`config.mk`:
```
export PLATFORM = asap7
export DESIGN_NAME = grid_seq
export DESIGN_NICKNAME = d
export VERILOG_FILES = /design/src/rtl/grid_seq.sv
export SDC_FILE = /design/constraint.sdc
export NUM_CORES = 1
export LEC_CHECK = 0
export BUFFER_PORTS_ARGS = -buffer_cell BUFx3_ASAP7_75t_R
export CAP_MARGIN = 40
export CORE_MARGIN = 2
export CORE_UTILIZATION = 47
export CORNER = BC
export CTS_CLUSTER_DIAMETER = 5
export DETAILED_ROUTE_END_ITERATION = 10
export PLACE_DENSITY = 0.77
export SLEW_MARGIN = 40
export SYNTH_ARGS = -nofsm -noshare
export SYNTH_HDL_FRONTEND = slang
export SYNTH_SLANG_ARGS = --single-unit
```
`constraint.sdc`:
```
# times in ps, capacitances in fF
create_clock -name clk -period 220 [get_ports clk]
set_input_delay 66 -clock clk [delete_from_list [all_inputs] [get_ports clk]]
set_output_delay 66 -clock clk [all_outputs]
set_load 1 [all_outputs]
```
`src/rtl/grid_seq.sv`:
```
// grid_seq: sequencer for one grid lane. Walks N_IN operand pairs from the
// operand store, presents each pair to the grid with a one-cycle trig pulse,
// holds it for CONV_CYCLES, then captures the neuron output as the result.
module grid_seq #(
  parameter int N_IN        = 8,
  parameter int ADDR_W      = 3,
  parameter int CONV_CYCLES = 16,
  parameter int CNT_W       = 5
) (
  input  logic              clk,
  input  logic              rst,
  input  logic              start,
  input  logic              abort,
  input  logic [7:0]        bias_cfg,
  output logic              busy,
  output logic              done,
  output logic              mem_rd_en,
  output logic [ADDR_W-1:0] mem_addr,
  input  logic [7:0]        mem_x,
  input  logic [7:0]        mem_w,
  input  logic              mem_wsign,
  output logic [7:0]        grid_din,
  output logic              grid_sign,
  output logic [7:0]        grid_win,
  output logic [7:0]        grid_bias,
  output logic              grid_trig,
  input  logic [7:0]        grid_dout,
  output logic [7:0]        result,
  output logic              result_valid
);

  typedef enum logic [2:0] {
    S_IDLE,
    S_FETCH,
    S_LOAD,
    S_TRIG,
    S_WAIT,
    S_NEXT,
    S_CAPTURE
  } state_t;

  state_t              state_q, state_d;
  logic [ADDR_W-1:0]   idx_q, idx_d;
  logic [CNT_W-1:0]    cnt_q, cnt_d;
  logic [7:0]          din_q, win_q, bias_q, result_q;
  logic                sign_q;
  logic                ld_bias, ld_op, ld_res;

  // Control state: FSM state, operand index and conversion counter.
  always_ff @(posedge clk or negedge rst) begin
    if (!rst) begin
      state_q <= S_IDLE;
      idx_q   <= '0;
      cnt_q   <= '0;
    end else begin
      state_q <= state_d;
      idx_q   <= idx_d;
      cnt_q   <= cnt_d;
    end
  end

  // Next-state logic and strobes; abort overrides every non-IDLE transition
  // and also masks the strobes of the cycle it arrives in.
  always_comb begin
    state_d      = state_q;
    idx_d        = idx_q;
    cnt_d        = cnt_q;
    ld_bias      = 1'b0;
    ld_op        = 1'b0;
    ld_res       = 1'b0;
    mem_rd_en    = 1'b0;
    grid_trig    = 1'b0;
    done         = 1'b0;
    result_valid = 1'b0;
    if (state_q != S_IDLE && abort) begin
      state_d = S_IDLE;
      idx_d   = '0;
      cnt_d   = '0;
    end else begin
      case (state_q)
        S_IDLE: begin
          if (start && !abort) begin
            ld_bias = 1'b1;
            idx_d   = '0;
            state_d = S_FETCH;
          end
        end
        S_FETCH: begin
          mem_rd_en = 1'b1;
          state_d   = S_LOAD;
        end
        S_LOAD: begin
          ld_op   = 1'b1;
          state_d = S_TRIG;
        end
        S_TRIG: begin
          grid_trig = 1'b1;
          cnt_d     = '0;
          state_d   = S_WAIT;
        end
        S_WAIT: begin
          if (cnt_q == CNT_W'(CONV_CYCLES - 1)) begin
            state_d = S_NEXT;
          end else begin
            cnt_d = cnt_q + 1'b1;
          end
        end
        S_NEXT: begin
          if (idx_q == ADDR_W'(N_IN - 1)) begin
            state_d = S_CAPTURE;
          end else begin
            idx_d   = idx_q + 1'b1;
            state_d = S_FETCH;
          end
        end
        S_CAPTURE: begin
          ld_res       = 1'b1;
          done         = 1'b1;
          result_valid = 1'b1;
          state_d      = S_IDLE;
        end
        default: begin
          state_d = S_IDLE;
          idx_d   = '0;
          cnt_d   = '0;
        end
      endcase
    end
  end

  // Datapath registers: operands, bias and captured result.
  always_ff @(posedge clk or negedge rst) begin
    if (!rst) begin
      din_q    <= '0;
      win_q    <= '0;
      sign_q   <= 1'b0;
      bias_q   <= '0;
      result_q <= '0;
    end else begin
      if (ld_bias) begin
        bias_q <= bias_cfg;
      end
      if (ld_op) begin
        din_q  <= mem_x;
        win_q  <= mem_w;
        sign_q <= mem_wsign;
      end
      if (ld_res) begin
        result_q <= grid_dout;
      end
    end
  end

  assign busy      = (state_q != S_IDLE);
  assign mem_addr  = idx_q;
  assign grid_din  = din_q;
  assign grid_win  = win_q;
  assign grid_sign = sign_q;
  assign grid_bias = bias_q;
  assign result    = result_q;

endmodule
```
==> flow_summary.toml, run 1 <==
[outcome]
status = "complete, but fails checks"
violations = "negative setup slack"

[sta]
tightest_slew_ps = 104.0
maxSlewHeadroom = 0.6751
max_freq_mhz = 4457
hold_viol_final = 0
setup_slack_ps = -4.383
fin_worst_skew_ps = 3.866
finalCriticalPeriod_ps = 224.4
fin_crit_sh = 1.020
rsz0062_at_grt = "yes"
slew_violations = 0
totalNegativeSetupSlack_ps = -11.31
finalSetupViolCount = 4
hold_slack_ps = 33.21

[die]
coreArea_um2 = 67.36
die_y_um = 12.40
pin_count = 78
fp.dieW_um = 12.40
start_util = 0.4920
dieArea_um2 = 153.7
row_count = 30

[route]
wl_um = 696
postRouteAntennaNets = 0
dr.pass1.iters = 3
drc = 0
drt_iter0_markers = 73
via_count = 2360
vias_per_cell = 5.673
wl_per_cell_um = 1.673

[worst_hold_path]
hold_path_class = "in -> async"

[global_routing]
grt_pass1_vias = 2198
gr-usage-all-layers = 0.05638
grt_max_degree = 45
grt_pass1_wl_mm = 1.116
gr-total-overflow = 0

[critical_path]
slowest_stage = "DFFASRHQNx1"
r2r_start = "state_q[0]"
critPathLaunchType = "flip-flop"
reg2reg_to = "grid_bias[1]"
crit_required_ps = 154
cp_max_fo = 3
r2r_slack_ps = 19
end_kind = "primary output"
worst_r2r_path_depth = 7
critPathMaxStageDelay_ps = 57
crit_buf_inv = 2
crit_path_cell_trace = "BUFx6f, NOR2x2, AND3x1, BUFx3"
cpLargestDelayFamily = "flip-flops"
crit_arrival_ps = 158
worstSetupPathType = "reg -> out"

[place]
dp_hpwl_um = 543.1
gp_congestion = 0.5214
port_buffers = 77
place_ws_ps = 15.03

[synthesis]
ys_warn_count = 1
synth.yosys.seq_area_share = 0.5033
ys_types = 30
syn-mean-instance-area_um2 = 0.1466
synthesis.instances = 226
synthesis.area_um2 = 33.14
ys_ff_latch = 44

[layout]
layout_common_cells = "BUFx3, INVx1, DFFASRHQNx1, TIEHIx1"
layout-drive-gt1-share = 0.4185
nFillCells = 388
regArea_um2 = 16.68
multi_input_area_um2 = 12.60
layout_commonest_cell = "BUFx3"
fin_util = 0.6524
diodes = 0
synthToLayoutAreaGrowth_pct = 32.60
nets = 394

[clock_tree]
cts_tree = "built"
worstSkewPairLatency_ps = 40
cts_root_buffer = "BUFx2"
path_clk_slew_ps = 28
cts_buffer_depth = 2
cts_buffers = 5
cts_sinks = 44
hold_buffers = 0
htreeDepth = 2

[run]
maxCapViolations = 0

[power]
peakVddDrop_v = 0.005307
power_uw = 1363
p_leak_uw = 0.02445
p_per_area_mw_per_mm2 = 31020
state kept, by name (all words and copies together), names as in the netlist:
signal     cells
mem_addr       3
result         8
state_q        3
grid_bias      8
cnt_q          5
grid_din       8
grid_win       8
grid_sign      1
synthesized netlist by cell type:
master | instances | area share
AND2x2 | 7 | 0.018
AND3x1 | 6 | 0.016
AND4x1 | 1 | 0.0031
AND5x1 | 3 | 0.011
AO21x1 | 15 | 0.040
AO21x2 | 1 | 0.0031
AO22x1 | 1 | 0.0040
AO32x1 | 2 | 0.0070
AOI211x1 | 1 | 0.0053
AOI21x1 | 1 | 0.0035
AOI221x1 | 1 | 0.0062
AOI22x1 | 1 | 0.0044
BUFx12f | 2 | 0.016
BUFx2 | 1 | 0.0022
BUFx3 | 2 | 0.0053
BUFx6f | 8 | 0.035
DFFASRHQNx1 | 44 | 0.50
INVx1 | 44 | 0.058
INVx3 | 2 | 0.0044
NAND2x1 | 28 | 0.074
NAND2x2 | 1 | 0.0044
NAND3x2 | 1 | 0.0088
NOR2x1 | 11 | 0.029
OA211x2 | 2 | 0.0070
OA21x2 | 28 | 0.086
OA31x2 | 3 | 0.020
OR3x1 | 5 | 0.013
OR4x1 | 2 | 0.0062
TIEHIx1 | 1 | 0.0013
XOR2x2 | 1 | 0.0048
cell type report:
| type | instances | share of cell area |
|---|---|---|
| Tie cell | 44 | 0.04380 |
| Clock inverter | 1 | 0.001659 |
| Multi-Input combinational cell | 122 | 0.2867 |
| Clock buffer | 5 | 0.008295 |
| Tap cell | 60 | 0.03981 |
| Inverter | 46 | 0.04711 |
| Sequential cell | 44 | 0.3796 |
| Timing Repair Buffer | 94 | 0.1931 |
stage by stage:
stage | instances | cell area (µm²)
2_1_floorplan | 269 | 35.23
3_3_place_gp | 401 | 42.38
3_5_place_dp | 401 | 42.38
4_1_cts | 413 | 43.58
5_1_grt | 416 | 43.94
6_report | 416 | 43.94
cells by family (layout without fill, tap and decap cells):
logic type | after synthesis | count (layout) | share of synthesized area
DFF | 44 | 44 | 0.5033
xor gates and xnor gates | 1 | 1 | 0.004839
AOI/OAI and AO/OA | 56 | 56 | 0.1861
buffers and inverters | 59 | 146 | 0.1210
other | 1 | 44 | 0.001320
and+or+nand+nor | 65 | 65 | 0.1835
worst max path at each step:
stage | start | end | slack (ps) | depth (start not counted)
floorplan | abort | result_valid | 0.1 | 6
global placement | abort | done | 17 | 4
detailed placement | abort | done | 15 | 4
CTS | state_q[0] | grid_trig | -5 | 4
global route | state_q[0] | grid_trig | -10 | 4
finish | state_q[0] | grid_trig | -4 | 4
power breakdown:
part	switching [µW]	total [µW]	internal [µW]
Clock	91.9	126	33.6
Combinational	284	695	411
Sequential	87.8	543	455
Total	464	1360	900
layer usage:
layer,part of all wire,wire length (µm),global-route usage
M5,0.095,66,0.03701
M4,0.11,76,0.02224
M6,0,0,0
M7,0,0,0
M3,0.44,309,0.1018
M2,0.35,244,0.1189
what timing repair did:
| item | 4_1_cts | 5_1_grt |
|---|---|---|
| setup buffers | 6 | 3 |
| endpoints found under the setup margin | 5 | 5 |
| pin swaps | 2 | 0 |
| gates resized for setup | 3 | 4 |
Note: power is estimated with default switching activity, not from simulation.
==> run 2: changes to the inputs <==
--- a/config.mk
+++ b/config.mk
@@ -5,14 +5,15 @@
 export SDC_FILE = /design/constraint.sdc
 export NUM_CORES = 1
 export LEC_CHECK = 0
+export ABC_AREA = 1
 export BUFFER_PORTS_ARGS = -buffer_cell BUFx3_ASAP7_75t_R
 export CAP_MARGIN = 40
 export CORE_MARGIN = 2
-export CORE_UTILIZATION = 47
+export CORE_UTILIZATION = 48
 export CORNER = BC
 export CTS_CLUSTER_DIAMETER = 5
 export DETAILED_ROUTE_END_ITERATION = 10
-export PLACE_DENSITY = 0.77
+export PLACE_DENSITY = 0.78
 export SLEW_MARGIN = 40
 export SYNTH_ARGS = -nofsm -noshare
 export SYNTH_HDL_FRONTEND = slang
==> run 2 against run 1 <==
Against the previous run:
- the run still ends with negative setup slack unresolved
- sequential share of layout area is 2.5 points lower
- synthesized cell count rose by 7.1%
- setup slack improved by 4.4 ps
- register-to-register slack worse by 8 ps
- routed wire length grew 5.9%
- clock power grew 34%
- largest power group unchanged
==> flow_summary.toml, run 2 <==
[power]
p_per_area_mw_per_mm2 = 33560
peakVddDrop_v = 0.007934
p_leak_uw = 0.02567

[synthesis]
synthAdderAreaFrac = 0
synthTopCellsByCount = "INVx1, DFFASRHQNx1, NAND2x1"
synth_comb_area_leader = "simple AND/OR/NAND/NOR gates"
ys_warn_count = 1
synth_top_area_frac = 0.4785
yosys.area.top_type = "DFFASRHQNx1"
yosys.area_share.xor_xnor = 0.01380
synthesis.instances = 242
ys_types = 27
synth.yosys.seq_area_share = 0.4785
syn-mean-instance-area_um2 = 0.1441
synthesis.area_um2 = 34.86
synth_top_cells_by_area = "DFFASRHQNx1, NAND2x1, NOR2x1"
ys_ff_latch = 44
synth_compound_area_frac = 0.1414
synthSimpleGateAreaFrac = 0.2484
yosysMostFrequentCell = "INVx1"
async_reset_ff_frac = 1.000
synth_ff_type = "DFFASRHQNx1"

[layout]
layout_common_cells = "BUFx3, INVx1, DFFASRHQNx1, TIEHIx1, NAND2x1"
synthToLayoutAreaGrowth_pct = 34.96
diodes = 0
layout-drive-gt1-share = 0.3969
fin_util = 0.6895
nets = 419
stdcell_area_um2 = 47.05
layout_commonest_cell = "BUFx3"

[global_routing]
grt_pass1_wl_mm = 1.169
gr-usage-all-layers = 0.05729
grt_pass1_vias = 2338
gr-total-overflow = 0
grt_max_degree = 45

[place]
placed_area_um2 = 44.21
gp_congestion = 0.5265
port_buffers = 77
dp_hpwl_um = 570.1

[sta]
hold_viol_final = 0
setup_slack_ps = -0.02566
rsz0062_at_grt = "yes"
fin_crit_sh = 1.000
finalCriticalPeriod_ps = 220.0
fin_worst_skew_ps = 4.049
max_freq_mhz = 4545
finalSetupViolCount = 1
tightest_slew_ps = 111.0
maxSlewHeadroom = 0.6532
slew_violations = 0

[clock_tree]
cts_root_buffer = "BUFx2"
path_clk_slew_ps = 30
cts_buffers = 5
cts_tree = "built"
htreeDepth = 2
cts_sinks = 44
worstSkewPairLatency_ps = 40
cts_buffer_depth = 2

[route]
via_count = 2484
drt_iter0_markers = 89
wl_per_cell_um = 1.664
postRouteAntennaNets = 0
vias_per_cell = 5.607
wl_um = 737
drc = 0
dr.pass1.iters = 2

[worst_hold_path]
hold_path_class = "in -> async"

[critical_path]
end_kind = "primary output"
critPathLaunchType = "flip-flop"
crit_arrival_ps = 154
cp_max_fo = 3
crit_required_ps = 154
worstSetupPathType = "reg -> out"

[die]
fp.dieW_um = 12.52
row_count = 30
die_y_um = 12.52
coreArea_um2 = 68.23
dieArea_um2 = 156.8
pin_count = 78
start_util = 0.5109

[outcome]
violations = "negative setup slack"
status = "complete, but fails checks"

[run]
maxCapViolations = 0
## run 2: cell count changes in the layout (fill, tap and decap cells not counted), moves of 4 or more
cell / change
NOR2x2: +4
BUFx3: +7
AOI21x1: +4
OA21x2: -10
NOR2x1: +15
NAND2x2: +5
NAND3x1: +5
OAI21x1: +8
OR3x1: -5
AND3x1: -5
## run 2: cell families (layout without fill, tap and decap cells)
kind of cell              after synthesis  after routing
buffers and inverters                  61            159
AOI/OAI and AO/OA                      49             49
and+or+nand+nor                        84             84
DFF                                    44             44
other                                   1             44
xor gates and xnor gates                3              3
## run 2: final timing paths
kind / from / endpoint / slack (ps) / cells after the start
max: state_q[2] / grid_trig / -0.03 / 4
min: rst / grid_win[2] / 30 / 1
max reg2reg: state_q[2] / grid_win[1] / 10 / 7
min reg2reg: grid_din[1] / grid_din[1] / 49 / 2
max in group asynchronous: rst / state_q[1] / 156 / 1
min in group clk: grid_dout[0] / result[0] / 34 / 2
## run 2: per-layer routing
layer	share of wire	track usage	up-vias	wire [µm]
M1	-	-	967	-
M2	0.38	0.1285	1311	278
M3	0.43	0.1061	167	317
M4	0.12	0.02512	39	92
M5	0.066	0.02202	0	49
M6	0	0	0	0
M7	0	0	-	0
## run 2: repair_timing
item | in CTS | in global routing
setup buffers | 13 | 4
cloned | 0 | 0
hold buffers | 0 | 0
pin swaps | 3 | 2
setup endpoints to repair | 5 | 5
resized for setup | 8 | 1
## run 2: final cells by class
| cell class | instances | area, µm² |
|---|---|---|
| multi-input combinational | 136 | 14.43 |
| fill | 356 | 21.18 |
| clock buffer | 7 | 0.6707 |
| sequential | 44 | 16.68 |
| timing repair buffer | 102 | 9.273 |
| inverter | 49 | 2.245 |
| tie | 44 | 1.925 |
| tap | 60 | 1.750 |
| clock inverter | 1 | 0.07290 |
## run 2: metrics by stage
step                      power, µW  worst slack (ps)   TNS, ps  cells  hold slack, ps
final                          1579          -0.02566  -0.02566    443           29.73
after global routing           1641            -3.967    -13.33    443           31.52
after CTS                      1563            -1.221    -1.221    439           33.68
after detailed placement       1330             19.00         0    418           47.98
after global placement         1320             19.91         0    418           47.58
after floorplan                1107             10.71         0    285           46.55
## run 2: power by group
part	internal (µW)	leakage, µW	switching (µW)
registers	462	0.00515	97.6
clock network	70.2	0.000538	98.3
logic	468	0.0200	383
total	1000	0.0257	579
## run 2: critical path: stages, from the launching register on
cell	delay [ps]
DFFASRHQNx1	60
BUFx3	23
NAND2x2	9
NOR2x1	8
BUFx3	14
==> run 3: changes to the inputs <==
--- a/config.mk
+++ b/config.mk
@@ -14,6 +14,7 @@
 export CTS_CLUSTER_DIAMETER = 5
 export DETAILED_ROUTE_END_ITERATION = 10
 export PLACE_DENSITY = 0.78
+export SETUP_SLACK_MARGIN = 5.0
 export SLEW_MARGIN = 40
 export SYNTH_ARGS = -nofsm -noshare
 export SYNTH_HDL_FRONTEND = slang
==> run 3 against run 2 <==
Against the previous run:
- the run now ends clean
- non-clock buffer count unchanged
- sequential power barely moved
- die area did not move
- critical path type unchanged
- critical endpoint unchanged
- largest power group unchanged
- via count increased by 0.64%
==> flow_summary.toml, run 3 (same netlist as run 2, synthesis figures left out) <==
[outcome]
status = "finished, final reports clean"

[layout]
regArea_um2 = 16.68
synthToLayoutAreaGrowth_pct = 35.13
layout_commonest_cell = "BUFx3"
layout-drive-gt1-share = 0.3969
multi_input_area_um2 = 14.43
diodes = 0
finalNonFillerCells = 443
layout_common_cells = "BUFx3, INVx1, DFFASRHQNx1, TIEHIx1, NAND2x1"
stdcell_area_um2 = 47.11
nFillCells = 354
nets = 419

[route]
dr.pass1.iters = 3
vias_per_cell = 5.643
drt_iter0_markers = 78
drc = 0
wl_um = 742
postRouteAntennaNets = 0
via_count = 2500
wl_per_cell_um = 1.675

[clock_tree]
cts_sinks = 44
htreeDepth = 2
worstSkewPairLatency_ps = 40
cts_buffers = 5
cts_tree = "built"
cts_buffer_depth = 2
cts_root_buffer = "BUFx2"
hold_buffers = 0
path_clk_slew_ps = 30

[sta]
slew_violations = 0
rsz0062_at_grt = "yes"
maxSlewHeadroom = 0.6487
setup_slack_ps = 0.1840
fin_crit_sh = 0.9992
fin_worst_skew_ps = 4.303
hold_viol_final = 0
finalSetupViolCount = 0
max_freq_mhz = 4549
tightest_slew_ps = 112.4
finalCriticalPeriod_ps = 219.8

[critical_path]
cp_max_fo = 3
worstSetupPathType = "reg -> out"
crit_arrival_ps = 154
crit_required_ps = 154
critPathLaunchType = "flip-flop"
end_kind = "primary output"
r2r_start = "state_q[2]"
startpoint = "state_q[2]"

[global_routing]
gr-total-overflow = 0
gr-usage-all-layers = 0.05756
grt_pass1_vias = 2358
grt_max_degree = 45
grt_pass1_wl_mm = 1.170

[die]
dieArea_um2 = 156.8
row_count = 30
pin_count = 78
coreArea_um2 = 68.23
die_y_um = 12.52
start_util = 0.5109
fp.dieW_um = 12.52

[power]
p_per_area_mw_per_mm2 = 33540
power_uw = 1580
clockPowerShare = 0.107
peakVddDrop_v = 0.007959
p_leak_uw = 0.02577
p_seq_frac = 0.354
p_sw_frac = 0.3668
internal-power_uw = 1000
combPwrFrac = 0.539
switchingPower_uw = 579.5

[place]
place_inst = 418
gp_congestion = 0.5265
place_ws_ps = 19.00
placed_area_um2 = 44.21
dp_hpwl_um = 570.1
port_buffers = 77

[run]
maxCapViolations = 0

[worst_hold_path]
hold_path_class = "in -> async"
-- run 3: path summary, 6_finish.rpt --
| path | to | slack, ps | cells after the start |
|---|---|---|---|
| worst min register to register | grid_din[1] | 49 | 2 |
| min in group clk | grid_bias[6] | 35 | 2 |
| worst max-delay path | grid_trig | 0.2 | 4 |
| worst max register to register | grid_win[1] | 11 | 7 |
| max in group asynchronous | state_q[1] | 156 | 1 |
| worst min-delay path | grid_win[2] | 30 | 1 |
-- run 3: worst max-delay path: stages, from the launching register on --
cell and delay (ps):
DFFASRHQNx1 60, BUFx3 23, NAND2x2 9, NOR2x1 8, BUFx3 14
-- run 3: timing repair --
action	in CTS	in global routing
setup buffers	14	3
endpoints found under the setup margin	5	5
pin swaps	3	2
resized for setup	10	0
-- run 3: metal layers --
metal | routed length [µm] | share of wire | global-route usage
M2 | 279 | 0.38 | 0.1279
M3 | 318 | 0.43 | 0.1071
M4 | 94 | 0.13 | 0.02512
M5 | 51 | 0.069 | 0.02308
M6 | 0 | 0 | 0
M7 | 0 | 0 | 0
-- run 3: final cells by class --
cell class                      instances  share of cell area
Sequential cell                        44              0.3541
Tap cell                               60             0.03714
Clock buffer                            7             0.01424
Inverter                               49             0.04766
Tie cell                               44             0.04085
Multi-Input combinational cell        136              0.3064
Clock inverter                          1            0.001548
Timing Repair Buffer                  102              0.1981
-- run 3: power by group through the flow --
stage | combinational (µW) | sequential [µW] | clock [µW]
final | 852 | 559 | 169
after global routing | 896 | 568 | 178
after CTS | 836 | 560 | 169
after detailed placement | 747 | 583 | 0
after global placement | 740 | 580 | 0
after floorplan | 556 | 551 | 0
-- run 3: per-stage QoR --
| stage | hold slack [ps] | util | setup TNS [ps] |
|---|---|---|---|
| 6_report | 30.27 | 0.6904 | 0 |
| 5_1_grt | 32.55 | 0.6904 | -12.65 |
| 4_1_cts | 33.68 | 0.6857 | -1.221 |
| 3_5_place_dp | 47.98 | 0.6479 | 0 |
| 3_3_place_gp | 47.58 | 0.6479 | 0 |
| 2_1_floorplan | 46.55 | - | 0 |
